<file path="config.mk">
export PLATFORM = ihp-sg13g2
export DESIGN_NAME = scrod_ack_conditioner
export DESIGN_NICKNAME = d
export VERILOG_FILES = /design/src/rtl/caji_trg_pkg.sv /design/src/rtl/scrod_ack_chan.sv /design/src/rtl/scrod_ack_conditioner.sv
export SDC_FILE = /design/constraint.sdc
export NUM_CORES = 1
export LEC_CHECK = 0
export ABC_AREA = 1
export BUFFER_PORTS_ARGS = -buffer_cell sg13g2_buf_2
export CAP_MARGIN = 20
export CORE_ASPECT_RATIO = 0.6
export CORE_MARGIN = 22
export CORE_UTILIZATION = 50
export DETAILED_ROUTE_END_ITERATION = 6
export PLACE_DENSITY = 0.7
export SLEW_MARGIN = 0
export SYNTH_ARGS = -nofsm -noshare
export SYNTH_HDL_FRONTEND = slang
export SYNTH_HIERARCHICAL = 1
export SYNTH_SLANG_ARGS = --single-unit
</file>
<file path="constraint.sdc">
create_clock -name CLK_80MHZ -period 4.07 [get_ports CLK_80MHZ]
set_clock_uncertainty 0.1 [all_clocks]
set_input_delay 0.2035 -clock CLK_80MHZ [delete_from_list [all_inputs] [get_ports CLK_80MHZ]]
set_output_delay 0.2035 -clock CLK_80MHZ [all_outputs]
set_load 0.005 [all_outputs]
</file>
<file path="src/rtl/caji_trg_pkg.sv">
// Shared trigger-path constants, the ACK bus type and a saturating adder
// for the edge counter.
// Contents:
//   NUM_SCRODS / ACK_W        number of SCROD ACK channels and ACK bus width
//   SYNC_STAGES               synchroniser depth
//   STRETCH_W / STUCK_W       widths of the window and high-time counters
//   EDGE_CNT_W                width of the accepted-edge counter
//   DEF_STRETCH_LEN / DEF_STUCK_LIMIT  power-on defaults for software
package caji_trg_pkg;

  localparam int unsigned NUM_SCRODS  = 12;
  localparam int unsigned ACK_W       = NUM_SCRODS;
  localparam int unsigned SYNC_STAGES = 2;
  localparam int unsigned STRETCH_W   = 4;
  localparam int unsigned STUCK_W     = 16;
  localparam int unsigned EDGE_CNT_W  = 32;

  localparam logic [STRETCH_W-1:0] DEF_STRETCH_LEN = 4'd3;
  localparam logic [STUCK_W-1:0]   DEF_STUCK_LIMIT = 16'd1000;

  typedef logic [ACK_W-1:0] ack_bus_t;

  // Add with clamp at all-ones; the counter must never wrap.
  function automatic logic [EDGE_CNT_W-1:0] edge_cnt_sat_add(
    input logic [EDGE_CNT_W-1:0] cnt,
    input logic [EDGE_CNT_W-1:0] inc
  );
    logic [EDGE_CNT_W:0] sum;
    sum = {1'b0, cnt} + {1'b0, inc};
    return sum[EDGE_CNT_W] ? '1 : sum[EDGE_CNT_W-1:0];
  endfunction

endpackage

</file>
<file path="src/rtl/scrod_ack_chan.sv">
// One SCROD ACK channel: synchroniser, rising-edge detect, coincidence
// window stretcher, high-time counter and sticky stuck-high flag.
// Ports:
//   clk, rst       system clock, async active-high reset
//   ack_raw        raw asynchronous ACK line
//   stretch_len    extra window cycles (pulse lasts stretch_len+1 cycles)
//   stuck_limit    consecutive high cycles that flag the line; 0 disables
//   clr_stuck      clears the stuck flag and the high-time counter
//   ack            registered, stretched ACK
//   stuck          registered sticky stuck-high flag
//   accept_c       combinational: an edge is accepted this cycle
module scrod_ack_chan
  import caji_trg_pkg::*;
#(
  parameter int unsigned SYNC_STAGES = caji_trg_pkg::SYNC_STAGES,
  parameter int unsigned STRETCH_W   = caji_trg_pkg::STRETCH_W,
  parameter int unsigned STUCK_W     = caji_trg_pkg::STUCK_W
) (
  input  logic                 clk,
  input  logic                 rst,
  input  logic                 ack_raw,
  input  logic [STRETCH_W-1:0] stretch_len,
  input  logic [STUCK_W-1:0]   stuck_limit,
  input  logic                 clr_stuck,
  output logic                 ack,
  output logic                 stuck,
  output logic                 accept_c
);

  logic [SYNC_STAGES-1:0] sync;
  logic                   s;
  logic                   s_d;
  logic                   rise;
  logic [STRETCH_W-1:0]   rem;
  logic [STUCK_W-1:0]     hi;
  logic [STUCK_W-1:0]     hi_inc;
  logic                   hit_limit;

  assign s        = sync[SYNC_STAGES-1];
  assign rise     = s & ~s_d;
  assign accept_c = rise & ~stuck;

  // Synchroniser chain plus edge-detect delay flop.
  always_ff @(posedge clk or posedge rst) begin
    if (rst) begin
      sync <= '0;
      s_d  <= 1'b0;
    end else begin
      sync <= {sync[SYNC_STAGES-2:0], ack_raw};
      s_d  <= s;
    end
  end

  // Coincidence window; an accept inside an open window reloads it.
  always_ff @(posedge clk or posedge rst) begin
    if (rst) begin
      ack <= 1'b0;
      rem <= '0;
    end else if (stuck) begin
      ack <= 1'b0;
      rem <= '0;
    end else if (accept_c) begin
      ack <= 1'b1;
      rem <= stretch_len;
    end else if (rem != '0) begin
      ack <= 1'b1;
      rem <= rem - STRETCH_W'(1);
    end else begin
      ack <= 1'b0;
    end
  end

  // hi_inc is the high-time including the cycle being sampled now, so the
  // flag sets on exactly the stuck_limit-th consecutive high sample.
  assign hi_inc    = (hi == '1) ? hi : hi + STUCK_W'(1);
  assign hit_limit = s && (stuck_limit != '0) && (hi_inc >= stuck_limit);

  // High-time counter and sticky flag; clear beats a same-cycle set.
  always_ff @(posedge clk or posedge rst) begin
    if (rst) begin
      hi    <= '0;
      stuck <= 1'b0;
    end else if (clr_stuck) begin
      hi    <= '0;
      stuck <= 1'b0;
    end else begin
      hi <= s ? hi_inc : '0;
      if (hit_limit) begin
        stuck <= 1'b1;
      end
    end
  end

endmodule

</file>
<file path="src/rtl/scrod_ack_conditioner.sv">
// Conditions the raw per-SCROD ACK lines for the trigger vote: one
// scrod_ack_chan per line plus a saturating count of accepted edges.
// Ports:
//   CLK_80MHZ    system clock
//   RESET        async active-high reset, clears every flop
//   ACK_RAW      raw asynchronous ACK lines
//   STRETCH_LEN  extra window cycles per accepted edge
//   STUCK_LIMIT  consecutive high cycles that flag a line stuck; 0 disables
//   CLR_STUCK    pulse: clear all stuck flags and high-time counters
//   CNT_CLR      pulse: zero EDGE_COUNT (drops same-cycle accepts)
//   ACK          conditioned ACK to TRIG
//   STUCK        sticky per-channel stuck-high flags
//   EDGE_COUNT   saturating count of accepted rising edges
module scrod_ack_conditioner
  import caji_trg_pkg::*;
#(
  parameter int unsigned NUM_SCRODS  = caji_trg_pkg::NUM_SCRODS,
  parameter int unsigned SYNC_STAGES = caji_trg_pkg::SYNC_STAGES,
  parameter int unsigned STRETCH_W   = caji_trg_pkg::STRETCH_W,
  parameter int unsigned STUCK_W     = caji_trg_pkg::STUCK_W
) (
  input  logic                  CLK_80MHZ,
  input  logic                  RESET,
  input  logic [NUM_SCRODS-1:0] ACK_RAW,
  input  logic [STRETCH_W-1:0]  STRETCH_LEN,
  input  logic [STUCK_W-1:0]    STUCK_LIMIT,
  input  logic                  CLR_STUCK,
  input  logic                  CNT_CLR,
  output logic [NUM_SCRODS-1:0] ACK,
  output logic [NUM_SCRODS-1:0] STUCK,
  output logic [EDGE_CNT_W-1:0] EDGE_COUNT
);

  localparam int unsigned POP_W = $clog2(NUM_SCRODS + 1);

  logic [NUM_SCRODS-1:0] accept;
  logic [POP_W-1:0]      accept_cnt;

  for (genvar i = 0; i < NUM_SCRODS; i++) begin : g_chan
    scrod_ack_chan #(
      .SYNC_STAGES (SYNC_STAGES),
      .STRETCH_W   (STRETCH_W),
      .STUCK_W     (STUCK_W)
    ) u_chan (
      .clk         (CLK_80MHZ),
      .rst         (RESET),
      .ack_raw     (ACK_RAW[i]),
      .stretch_len (STRETCH_LEN),
      .stuck_limit (STUCK_LIMIT),
      .clr_stuck   (CLR_STUCK),
      .ack         (ACK[i]),
      .stuck       (STUCK[i]),
      .accept_c    (accept[i])
    );
  end

  // Popcount of simultaneous accepts; every channel's edge counts.
  always_comb begin
    accept_cnt = '0;
    for (int i = 0; i < NUM_SCRODS; i++) begin
      accept_cnt = accept_cnt + POP_W'(accept[i]);
    end
  end

  // Accepted-edge counter; clear takes priority over same-cycle accepts.
  always_ff @(posedge CLK_80MHZ or posedge RESET) begin
    if (RESET) begin
      EDGE_COUNT <= '0;
    end else if (CNT_CLR) begin
      EDGE_COUNT <= '0;
    end else begin
      EDGE_COUNT <= edge_cnt_sat_add(EDGE_COUNT, EDGE_CNT_W'(accept_cnt));
    end
  end

endmodule

</file>
Yosys cells after proc, flatten, opt, wreduce, memory -nomap -nowiden
Cells that the tools add are included.

Bitwise logic cells: 48. $add $sub $neg: 36. Reduce and logical (&&, ||, !) cells: 61. Muxes and demuxes: 134. Equal/unequal tests: 12. Order comparisons: 12.

Operator list (count): $mux 16 (36); $add 16x1->16 const B (12); $eq 16x16->1 const B (12); $ge 16x16->1 (12); $mux 4 (36); $mux 32 (2); $mux 1 (60); $reduce_bool 4->1 (12); $sub 4x1->4 const B (12); $reduce_bool 3->1 (12); $add 32x4->33 (1); $add 4x1->4 (8); $and 1x1->1 (24); $logic_and 1x1->1 (24); $not 1->1 (24); $reduce_bool 2->1 (12); $reduce_bool 16->1 (1); $add 3x1->4 (1); $add 2x1->3 (1); $add 1x1->2 (1).

Input bits: 36. Register bits after elaboration: 332.

Depth between registers and ports, before layout
Gate-level depths: netlist (run 1).

Word-level depth: 17. Depth in mapped cells: 34. Depth with buffers taken out: 34.

Cells and area by module
Netlist (run 1), hierarchy kept.

By module, submodules not included: scrod_ack_chan (g_chan[10].u_chan ...) (times used 11, area each 2730.5 um2, cells each 201); scrod_ack_conditioner (times used 1, area each 3792.1 um2, cells each 260); scrod_ack_chan (g_chan[0].u_chan) (times used 1, area each 2774.0 um2, cells each 207).

Least setup slack after synthesis (run 1)
Ideal clock, no wire load.

Kind: register to register. From: reg g_chan[0].u_chan.sync[1]. To: reg EDGE_COUNT[10]. Path buffers: 2. Setup slack: 798 ps. Arrival: 3044 ps. Clock period less this slack: 3272 ps. Setup time: 128 ps. Cell stages (with the launch flop): 29. Path through: dfrbpq_1 -> inv_1 -> nor2_1 -> inv_1 -> nor2_1 -> inv_2 -> nand2_2 -> nand2_1 -> nand2_1 -> nand3_1 -> nand3_1 -> and2_1 -> xnor2_1 -> xnor2_1 -> xor2_1 -> xor2_1 -> o21ai_1 -> nand2_1 -> nand2_2 -> nand2_2 -> nand2_2 -> nand4_1 -> nor3_2 -> nand4_1 -> nor3_2 -> nand4_1 -> buf_4 -> buf_16 -> a21oi_2.

Cells in the longest elaborated chain, start to end: 16.

RTL lines: from (decl) (RTL line scrod_ack_chan.sv:30) `logic [SYNC_STAGES-1:0] sync;`; from (signal assigned) (RTL line scrod_ack_chan.sv:49) `sync <= {sync[SYNC_STAGES-2:0], ack_raw};`; $and 1x1->1 (RTL line scrod_ack_chan.sv:40) `assign rise = s & ~s_d;`; $and 1x1->1 (RTL line scrod_ack_chan.sv:41) `assign accept_c = rise & ~stuck;`; net accept[0] (RTL line scrod_ack_conditioner.sv:36) `logic [NUM_SCRODS-1:0] accept;`; $add 1x1->2 (RTL line scrod_ack_conditioner.sv:61) `accept_cnt = accept_cnt + POP_W'(accept[i]);`; $add 2x1->3 (RTL line scrod_ack_conditioner.sv:61); $add 3x1->4 (RTL line scrod_ack_conditioner.sv:61); $add 4x1->4 (8 in series) (RTL line scrod_ack_conditioner.sv:61); $add 32x4->33 (RTL line caji_trg_pkg.sv:29) `sum = {1'b0, cnt} + {1'b0, inc};`; $mux 32 (RTL line caji_trg_pkg.sv:30) `return sum[EDGE_CNT_W] ? '1 : sum[EDGE_CNT_W-1:0];`; $mux 32 (RTL line scrod_ack_conditioner.sv:69) `end else if (CNT_CLR) begin`; to (signal assigned) (RTL line scrod_ack_conditioner.sv:72) `EDGE_COUNT <= edge_cnt_sat_add(EDGE_COUNT, EDGE_CNT_W'(accept_cnt));`; to (decl) (RTL line scrod_ack_conditioner.sv:31) `output logic [EDGE_CNT_W-1:0] EDGE_COUNT`.

The timed path passes the listed nets, and every way through them passes these cells. A chain may end at the register's enable or synchronous reset.

Worst setup path after layout (run 1)
From: reg g_chan[6].u_chan.sync[1]. To: reg EDGE_COUNT[0].

Cells in the longest elaborated chain, start to end: 11.

RTL lines (RTL line): from (decl) (scrod_ack_chan.sv:30); from (signal assigned) (scrod_ack_chan.sv:49); $and 1x1->1 (scrod_ack_chan.sv:40); $and 1x1->1 (scrod_ack_chan.sv:41); net accept[6] (scrod_ack_conditioner.sv:36); $add 4x1->4 (6 in series) (scrod_ack_conditioner.sv:61); $add 32x4->33 (caji_trg_pkg.sv:29); $mux 32 (caji_trg_pkg.sv:30); $mux 32 (scrod_ack_conditioner.sv:69).

The timed path passes the listed nets, and every way through them passes these cells.

==> results of run 1 <==
==> what timing repair did <==
item | CTS | global route
resized for setup | 0 | 2
setup endpoints to repair | 0 | 31
hold buffers | 12 | 0
setup buffers | 0 | 6
hold endpoints to repair | 12 | 0
==> worst reg2reg max path, delay by kind of cell (launching register included) <==
kind / cells / stage delay [ns]
AOI/OAI and AO/OA: 2 / 0.27
DFF: 1 / 0.19
buffers and inverters: 6 / 0.71
xor gates and xnor gates: 6 / 0.85
and+or+nand+nor: 13 / 1.58
==> logic make-up after synthesis <==
logic type,after synthesis
AND/OR/NAND/NOR,1328
buffers and inverters,518
AO/OA/AOI/OAI,360
flip-flops,332
XOR/XNOR,140
==> layout by cell type, fill, tap and decap left out, types with 23 or more instances in the layout <==
master	n
a21oi_1	178
a21oi_2	33
a221oi_1	23
a22oi_1	60
and2_1	60
buf_1	181
buf_16	57
buf_2	93
dfrbpq_1	332
inv_1	474
nand2_1	370
nand2_2	105
nand2b_1	53
nand3_1	58
nand4_1	41
nor2_1	407
nor2_2	27
nor2b_1	29
nor3_1	68
nor3_2	38
nor4_1	59
o21ai_1	66
xnor2_1	129
==> power by group through the flow <==
stage / clock, W / sequential, W / combinational (W)
6_report: 0.00306 / 0.00490 / 0.000813
5_1_grt: 0.00321 / 0.00492 / 0.000908
4_1_cts: 0.00309 / 0.00490 / 0.000809
3_5_place_dp: 0 / 0.00494 / 0.000792
3_3_place_gp: 0 / 0.00493 / 0.000769
2_1_floorplan: 0 / 0.00490 / 0.000516
==> sequential cells by signal (all words and copies together) (netlist names) <==
| signal | flops |
|---|---|
| g_chan.u_chan/s_d | 12 |
| g_chan.u_chan/rem | 48 |
| g_chan.u_chan/stuck | 12 |
| g_chan.u_chan/hi | 192 |
| EDGE_COUNT | 32 |
| g_chan.u_chan/ack | 12 |
| g_chan.u_chan/sync | 24 |
==> how the worst min path moves through the flow <==
stage / startpoint / endpoint / slack (ns) / depth (start not counted)
4_1_cts: STRETCH_LEN[2] / g_chan[2].u_chan/rem[2] / 0.01 / 3
2_1_floorplan: g_chan[0].u_chan/sync[0] / g_chan[0].u_chan/sync[1] / 0.08 / 0
6_report: CLR_STUCK / g_chan[6].u_chan/stuck / 0.06 / 2
5_1_grt: CLR_STUCK / g_chan[6].u_chan/stuck / 0.02 / 2
3_3_place_gp: g_chan[5].u_chan/sync[0] / g_chan[5].u_chan/sync[1] / 0.09 / 0
3_5_place_dp: g_chan[4].u_chan/sync[0] / g_chan[4].u_chan/sync[1] / 0.08 / 0
==> routing by layer <==
layer / vias up / routed length (um) / share of wire / global-route usage
Metal1: 9378 / - / - / -
Metal2: 8304 / 37700 / 0.50 / 0.227
Metal3: 449 / 34500 / 0.46 / 0.165
Metal4: 4 / 2880 / 0.038 / 0.00105
Metal5: - / 17 / 0.00023 / 0
==> through the flow <==
step            util  setup TNS (ns)
2_1_floorplan      -               0
3_3_place_gp   0.524               0
3_5_place_dp   0.524               0
4_1_cts        0.563               0
5_1_grt        0.564          -0.124
6_report       0.564               0
==> layout make-up <==
cell class,count,share of cell area
Clock inverter,1,0.000266
Inverter,476,0.0634
Clock buffer,57,0.0632
Multi-Input combinational cell,1828,0.418
Timing Repair Buffer,287,0.0579
Sequential cell,332,0.398
==> impl_metrics.xml, run 1 <==
<?xml version="1.0" encoding="UTF-8"?>
<metrics>
  <group name="status">
    <metric name="outcome" unit="">finished, final reports clean</metric>
  </group>
  <group name="route">
    <metric name="drt_iter0_markers" unit="">901</metric>
    <metric name="wire_per_inst" unit="um">25.2</metric>
    <metric name="ant_nets" unit="">0</metric>
    <metric name="vias_per_cell" unit="">6.08</metric>
    <metric name="routed_vias" unit="">18100</metric>
    <metric name="drtPass1Iterations" unit="">5</metric>
    <metric name="drt-total-wl" unit="um">75100</metric>
    <metric name="remaining_drc_errors" unit="">0</metric>
  </group>
  <group name="synthesis">
    <metric name="synth_area" unit="um^2">36600</metric>
    <metric name="combinational_family_with_the_most_area_after_synthesis" unit="">simple AND/OR/NAND/NOR gates</metric>
    <metric name="postSynthNetCount" unit="">2714</metric>
    <metric name="yosysUniqueCellTypes" unit="">29</metric>
    <metric name="synth_commonest_cells" unit="">inv_1, nor2_1, nand2_1, dfrbpq_1, a21oi_1</metric>
    <metric name="synth_xor_xnor_area_share" unit="">0.0555</metric>
    <metric name="synth_compound_gate_area_share" unit="">0.100</metric>
    <metric name="muxShareOfSynthArea" unit="">0</metric>
    <metric name="seq_cells_post_synth" unit="">332</metric>
    <metric name="synth-main-ff-cell" unit="">dfrbpq_1</metric>
    <metric name="synth-simple-area-share" unit="">0.310</metric>
    <metric name="synth_area_per_cell" unit="um^2">13.7</metric>
    <metric name="synthesis.yosys.warnings" unit="">15</metric>
    <metric name="netlist.top_cell.by_area" unit="">dfrbpq_1</metric>
    <metric name="yosysMostFrequentCell" unit="">inv_1</metric>
    <metric name="syn-instance-count" unit="">2678</metric>
    <metric name="netlist.area_leader.share" unit="">0.444</metric>
    <metric name="seq_area_frac_synth" unit="">0.444</metric>
    <metric name="biggest_area_contributors_in_the_synthesized_netlist" unit="">dfrbpq_1, nor2_1, nand2_1</metric>
  </group>
  <group name="global_routing">
    <metric name="global_route.overflow_total" unit="">0</metric>
    <metric name="grt_max_degree" unit="">9</metric>
    <metric name="antenna_found_initial" unit="">0</metric>
    <metric name="first_pass_grt_wire_length" unit="um">118000</metric>
    <metric name="first_global_vias" unit="">18100</metric>
    <metric name="grt_usage" unit="">0.0969</metric>
  </group>
  <group name="timing">
    <metric name="max_slew_margin" unit="">0.848</metric>
    <metric name="whs" unit="ns">0.0566</metric>
    <metric name="timing_hold_violations_final" unit="">0</metric>
    <metric name="timing.fmax" unit="MHz">261</metric>
    <metric name="timing.final.crit_period" unit="ns">3.83</metric>
    <metric name="setup_viol_count_final" unit="">0</metric>
    <metric name="worst_pin_slew" unit="ns">0.380</metric>
    <metric name="timing.final.ws_setup" unit="ns">0.236</metric>
    <metric name="slew_viols_final" unit="">0</metric>
    <metric name="fanout_violations" unit="">0</metric>
    <metric name="min_period_over_period" unit="">0.942</metric>
  </group>
  <group name="layout">
    <metric name="finalInstanceArea" unit="um^2">40900</metric>
    <metric name="syn_to_final_growth" unit="%">11.7</metric>
    <metric name="sequential_cell_area" unit="um^2">16300</metric>
    <metric name="nets_finish" unit="">3012</metric>
    <metric name="multi_input_gate_area_in_the_final_layout" unit="um^2">17100</metric>
    <metric name="antenna_cells" unit="">0</metric>
    <metric name="fill_cells" unit="">3943</metric>
    <metric name="finish.cell_count_without_fillers" unit="">2981</metric>
    <metric name="final_layout_size_suffix_gt1_frac" unit="">0.124</metric>
  </group>
  <group name="power_and_ir_drop">
    <metric name="seq_power_share" unit="">0.558</metric>
    <metric name="power.net_switching" unit="W">0.00166</metric>
    <metric name="cell_internal_pwr" unit="W">0.00712</metric>
    <metric name="clock_power_share" unit="">0.349</metric>
    <metric name="power.leakage" unit="nW">2210</metric>
    <metric name="p_total" unit="W">0.00878</metric>
    <metric name="power_per_cell_area" unit="nW/um^2">215</metric>
    <metric name="power.switching_fraction" unit="">0.189</metric>
    <metric name="peak_supply_drop" unit="mV">6.59</metric>
    <metric name="share_comb_of_total_power" unit="">0.093</metric>
  </group>
  <group name="critical_path">
    <metric name="crit_path_top_delay_cell" unit="">nor3_2</metric>
    <metric name="critical_path_buf_inv_count" unit="">6</metric>
    <metric name="cp.required" unit="ns">4.11</metric>
    <metric name="timing.critical_path.to" unit="">EDGE_COUNT[0]</metric>
    <metric name="timing.critical_path.mode_cell" unit="">xnor2_1</metric>
    <metric name="crit_arrival" unit="ns">3.88</metric>
    <metric name="rr_endpoint" unit="">EDGE_COUNT[0]</metric>
    <metric name="path_max_fanout" unit="">8</metric>
    <metric name="critical_path.startpoint_type" unit="">flop</metric>
    <metric name="critical_path_depth" unit="">27</metric>
    <metric name="crit_type" unit="">flop to flop</metric>
    <metric name="worst_setup_path_end_kind" unit="">flop</metric>
    <metric name="worstSetupStartpoint" unit="">g_chan[6].u_chan/sync[1]</metric>
    <metric name="critical_path.reg2reg.startpoint" unit="">g_chan[6].u_chan/sync[1]</metric>
    <metric name="r2r_setup_slack" unit="ns">0.24</metric>
    <metric name="cp_slowest_stage_delay" unit="ns">0.23</metric>
    <metric name="cp_top_family" unit="">simple AND/OR/NAND/NOR gates</metric>
    <metric name="timing.reg2reg.worst_path_depth" unit="">27</metric>
  </group>
  <group name="clocking">
    <metric name="clock_network_latency_to_the_later_pin_of_the_worst_skew_pair" unit="ns">0.28</metric>
    <metric name="cts-htree-levels" unit="">3</metric>
    <metric name="cts_inserted_buffers" unit="">51</metric>
    <metric name="tritoncts" unit="">done</metric>
    <metric name="clock_path_buffers" unit="">3</metric>
    <metric name="clock_tree.root_cell" unit="">buf_16</metric>
    <metric name="cts.sink_count" unit="">332</metric>
    <metric name="clk_transition_reported_paths" unit="ns">0.03</metric>
  </group>
  <group name="floorplanning">
    <metric name="die_area" unit="um^2">99700</metric>
    <metric name="fp.dieH" unit="um">254</metric>
    <metric name="tapcell.inserted" unit="">0</metric>
    <metric name="starting_density_of_the_core" unit="">0.505</metric>
    <metric name="fp-row-count" unit="">55</metric>
    <metric name="placeableCoreArea" unit="um^2">72500</metric>
    <metric name="design.portCount" unit="">92</metric>
    <metric name="fp.dieW" unit="um">393</metric>
  </group>
  <group name="placement">
    <metric name="io_buffers" unit="">91</metric>
    <metric name="gp_congestion" unit="">0.471</metric>
    <metric name="post-place-cells" unit="">2905</metric>
    <metric name="place_area" unit="um^2">38100</metric>
    <metric name="pre_cts_setup_slack" unit="ns">0.0714</metric>
    <metric name="detailedPlacementHpwl" unit="um">58300</metric>
  </group>
  <group name="hold_path">
    <metric name="hold_path_class" unit="">input port to flop</metric>
  </group>
  <group name="job">
    <metric name="cap_viol_max_count" unit="">0</metric>
  </group>
</metrics>
No activity file was read; power rests on OpenSTA's default activity.
==> run 2, diff against run 1 <==
--- a/config.mk
+++ b/config.mk
@@ -5,14 +5,14 @@
 export SDC_FILE = /design/constraint.sdc
 export NUM_CORES = 1
 export LEC_CHECK = 0
-export ABC_AREA = 1
 export BUFFER_PORTS_ARGS = -buffer_cell sg13g2_buf_2
 export CAP_MARGIN = 20
 export CORE_ASPECT_RATIO = 0.6
 export CORE_MARGIN = 22
 export CORE_UTILIZATION = 50
 export DETAILED_ROUTE_END_ITERATION = 6
-export PLACE_DENSITY = 0.7
+export GPL_ROUTABILITY_DRIVEN = 0
+export PLACE_DENSITY = 0.69
 export SLEW_MARGIN = 0
 export SYNTH_ARGS = -nofsm -noshare
 export SYNTH_HDL_FRONTEND = slang
==> impl_metrics.xml, run 2 <==
<?xml version="1.0" encoding="UTF-8"?>
<metrics>
  <group name="status">
    <metric name="outcome" unit="">finished, final reports clean</metric>
  </group>
  <group name="floorplanning">
    <metric name="fp.dieW" unit="um">430</metric>
    <metric name="fp-row-count" unit="">61</metric>
    <metric name="die_area" unit="um^2">118000</metric>
    <metric name="placeableCoreArea" unit="um^2">88900</metric>
    <metric name="tapcell.inserted" unit="">0</metric>
    <metric name="fp.dieH" unit="um">275</metric>
    <metric name="design.portCount" unit="">92</metric>
    <metric name="starting_density_of_the_core" unit="">0.502</metric>
  </group>
  <group name="critical_path">
    <metric name="cp_slowest_stage_delay" unit="ns">0.39</metric>
    <metric name="cp.required" unit="ns">4.11</metric>
    <metric name="timing.critical_path.cells" unit="">nand2b_1 -&gt; nor2_1 -&gt; xnor2_1 -&gt; xnor2_1 -&gt; xnor2_1 -&gt; xnor2_1 -&gt; a21o_2 -&gt; nand3_1 -&gt; a221oi_1 -&gt; nor3_1 -&gt; o21ai_1 -&gt; buf_1 -&gt; nand3_1 -&gt; nand3_1</metric>
    <metric name="crit_path_top_delay_cell" unit="">nor2_1</metric>
    <metric name="cp_top_family" unit="">simple AND/OR/NAND/NOR gates</metric>
    <metric name="path_max_fanout" unit="">8</metric>
    <metric name="worst_setup_path_end_kind" unit="">flop</metric>
    <metric name="critical_path_buf_inv_count" unit="">1</metric>
    <metric name="crit_type" unit="">flop to flop</metric>
    <metric name="timing.critical_path.mode_cell" unit="">xnor2_1</metric>
    <metric name="critical_path.startpoint_type" unit="">flop</metric>
    <metric name="crit_arrival" unit="ns">3.42</metric>
  </group>
  <group name="power_and_ir_drop">
    <metric name="power.leakage" unit="nW">2760</metric>
    <metric name="p_total" unit="W">0.00915</metric>
    <metric name="peak_supply_drop" unit="mV">4.56</metric>
    <metric name="power_per_cell_area" unit="nW/um^2">189</metric>
  </group>
  <group name="route">
    <metric name="drtPass1Iterations" unit="">5</metric>
    <metric name="wire_per_inst" unit="um">29.0</metric>
    <metric name="routed_length_on_metal3" unit="um">49400</metric>
    <metric name="metal2_length" unit="um">47700</metric>
    <metric name="ant_nets" unit="">0</metric>
    <metric name="drt-total-wl" unit="um">102000</metric>
    <metric name="remaining_drc_errors" unit="">0</metric>
    <metric name="routed_vias" unit="">24900</metric>
    <metric name="wl_metal4" unit="um">4940</metric>
    <metric name="vias_per_cell" unit="">7.07</metric>
    <metric name="drt_iter0_markers" unit="">1576</metric>
  </group>
  <group name="placement">
    <metric name="io_buffers" unit="">91</metric>
    <metric name="pre_cts_setup_slack" unit="ns">0.770</metric>
    <metric name="detailedPlacementHpwl" unit="um">79400</metric>
  </group>
  <group name="synthesis">
    <metric name="synth-main-ff-cell" unit="">dfrbpq_1</metric>
    <metric name="netlist.top_cell.by_area" unit="">dfrbpq_1</metric>
    <metric name="yosysUniqueCellTypes" unit="">40</metric>
    <metric name="netlist.area_leader.share" unit="">0.365</metric>
    <metric name="synthesis.yosys.warnings" unit="">15</metric>
    <metric name="yosysMostFrequentCell" unit="">nor2_1</metric>
    <metric name="syn-instance-count" unit="">3221</metric>
    <metric name="synth_commonest_cells" unit="">nor2_1, dfrbpq_1, a21oi_1, o21ai_1, nand2_1</metric>
    <metric name="seq_cells_post_synth" unit="">332</metric>
    <metric name="postSynthNetCount" unit="">3257</metric>
    <metric name="synth_area_per_cell" unit="um^2">13.8</metric>
    <metric name="biggest_area_contributors_in_the_synthesized_netlist" unit="">dfrbpq_1, a21oi_1, o21ai_1</metric>
    <metric name="seq_area_frac_synth" unit="">0.365</metric>
    <metric name="synth_area" unit="um^2">44600</metric>
  </group>
  <group name="clocking">
    <metric name="clock_network_latency_to_the_later_pin_of_the_worst_skew_pair" unit="ns">0.28</metric>
    <metric name="cts.sink_count" unit="">332</metric>
    <metric name="tritoncts" unit="">done</metric>
    <metric name="cts_inserted_buffers" unit="">51</metric>
    <metric name="cts_post_setup_buffers_inserted" unit="">0</metric>
    <metric name="cts-htree-levels" unit="">3</metric>
    <metric name="clk_transition_reported_paths" unit="ns">0.03</metric>
    <metric name="clock_path_buffers" unit="">3</metric>
    <metric name="clock_tree.root_cell" unit="">buf_16</metric>
  </group>
  <group name="layout">
    <metric name="nets_finish" unit="">3551</metric>
    <metric name="largest_register_ff_count" unit="">192</metric>
    <metric name="fill_cells" unit="">4981</metric>
    <metric name="most_frequent_standard_cell_in_the_layout_excluding_fill_and_tap_cells" unit="">nor2_1</metric>
    <metric name="final_layout_size_suffix_gt1_frac" unit="">0.0619</metric>
    <metric name="largestRegisters" unit="">g_chan.u_chan/hi: 192 flops, g_chan.u_chan/rem: 48 flops, EDGE_COUNT: 32 flops</metric>
    <metric name="final_core_util" unit="">0.545</metric>
    <metric name="syn_to_final_growth" unit="%">8.58</metric>
    <metric name="registers.top_by_ff_count" unit="">g_chan.u_chan/hi</metric>
    <metric name="layout_common_cells" unit="">nor2_1, dfrbpq_1, a21oi_1</metric>
    <metric name="antenna_cells" unit="">0</metric>
  </group>
  <group name="timing">
    <metric name="grt_setup_unrepaired" unit="">false</metric>
    <metric name="timing.fmax" unit="MHz">296</metric>
    <metric name="slew_viols_final" unit="">0</metric>
    <metric name="fanout_violations" unit="">0</metric>
    <metric name="timing.final.crit_period" unit="ns">3.38</metric>
    <metric name="worst_pin_slew" unit="ns">0.477</metric>
    <metric name="timing_hold_violations_final" unit="">0</metric>
    <metric name="final.setup.tns" unit="ns">0</metric>
    <metric name="max_slew_margin" unit="">0.810</metric>
    <metric name="setup_viol_count_final" unit="">0</metric>
    <metric name="min_period_over_period" unit="">0.830</metric>
    <metric name="timing.final.ws_setup" unit="ns">0.692</metric>
  </group>
  <group name="global_routing">
    <metric name="grt_usage" unit="">0.109</metric>
    <metric name="first_pass_grt_wire_length" unit="um">159000</metric>
    <metric name="global_route.overflow_total" unit="">0</metric>
    <metric name="antenna_found_initial" unit="">0</metric>
    <metric name="grt_max_degree" unit="">9</metric>
    <metric name="first_global_vias" unit="">24200</metric>
  </group>
  <group name="job">
    <metric name="cap_viol_max_count" unit="">0</metric>
  </group>
  <group name="hold_path">
    <metric name="hold_path_class" unit="">input port to async pin</metric>
  </group>
</metrics>
run 2: cell count changes in the layout (fill, tap and decap cells not counted), moves of 105 or more:
cell and change:
a21oi_1 +133, inv_1 -266, nand2_1 -155, nand2_2 -105, nor2b_1 +135, o21ai_1 +238
run 2: power by group:
| part | internal [W] | switching [W] | total, W |
|---|---|---|---|
| Sequential | 0.00478 | 0.000145 | 0.00493 |
| Combinational | 0.000450 | 0.000675 | 0.00113 |
| Clock | 0.00204 | 0.00105 | 0.00309 |
run 2: final cells by class:
| type | instances | area, um^2 | share of cell area |
|---|---|---|---|
| multi-input cells | 2534 | 25300 | 0.523 |
| flip-flops and latches | 332 | 16300 | 0.336 |
| repair buffers | 388 | 3100 | 0.0641 |
| clock buffers | 57 | 2590 | 0.0534 |
| inverters | 208 | 1130 | 0.0234 |
| clock inverters | 1 | 10.9 | 0.000225 |
run 2: timing repair:
action,in CTS,in global routing
resized for setup,0,0
hold buffers,13,0
hold endpoints to repair,15,0
run 2: cells by family (layout without fill, tap and decap cells):
family | Yosys count | in the layout | share of synthesized area
simple gates | 1554 | 1554 | 0.326
compound gates | 815 | 815 | 0.184
buf+inv | 355 | 654 | 0.0674
flops | 332 | 332 | 0.365
xor+xnor | 117 | 117 | 0.0381
mux | 48 | 48 | 0.0197
run 2: final timing paths:
kind | startpoint | end | slack, ns | depth (start not counted)
setup reg to reg | g_chan[6].u_chan/sync[1] | EDGE_COUNT[13] | 0.69 | 14
hold reg to reg | g_chan[1].u_chan/sync[0] | g_chan[1].u_chan/sync[1] | 0.09 | 0
hold / removal | RESET | g_chan[6].u_chan/sync[0] | 0.08 | 2
setup / recovery | g_chan[6].u_chan/sync[1] | EDGE_COUNT[13] | 0.69 | 14
min in group CLK_80MHZ | g_chan[1].u_chan/sync[0] | g_chan[1].u_chan/sync[1] | 0.09 | 0
max in group asynchronous | RESET | g_chan[5].u_chan/hi[1] | 2.68 | 6
run 2: through the flow:
| stage | instance area (um^2) | hold slack, ns | std cells |
|---|---|---|---|
| final | 48400 | 0.0781 | 3520 |
| after global routing | 48400 | 0.0307 | 3520 |
| after CTS | 48400 | 0.0407 | 3520 |
| after detailed placement | 45600 | 0.0842 | 3449 |
| after global placement | 45600 | 0.0846 | 3449 |
| after floorplan | 44600 | 0.0836 | 3221 |
run 2: routing by layer:
metal,vias up,track usage,part of all wire
Metal5,-,0,0.0012
Metal4,12,0.00287,0.048
Metal3,932,0.194,0.48
Metal2,11700,0.242,0.47
Metal1,12300,-,-
run 2: worst register-to-register path, stage delays in order (launching register included):
cell and delay, ns:
dfrbpq_1 0.21, nand2b_1 0.16, nor2_1 0.39, xnor2_1 0.32
xnor2_1 0.16, xnor2_1 0.19, xnor2_1 0.24, a21o_2 0.18
nand3_1 0.07, a221oi_1 0.28, nor3_1 0.15, o21ai_1 0.15
buf_1 0.20, nand3_1 0.34, nand3_1 0.12
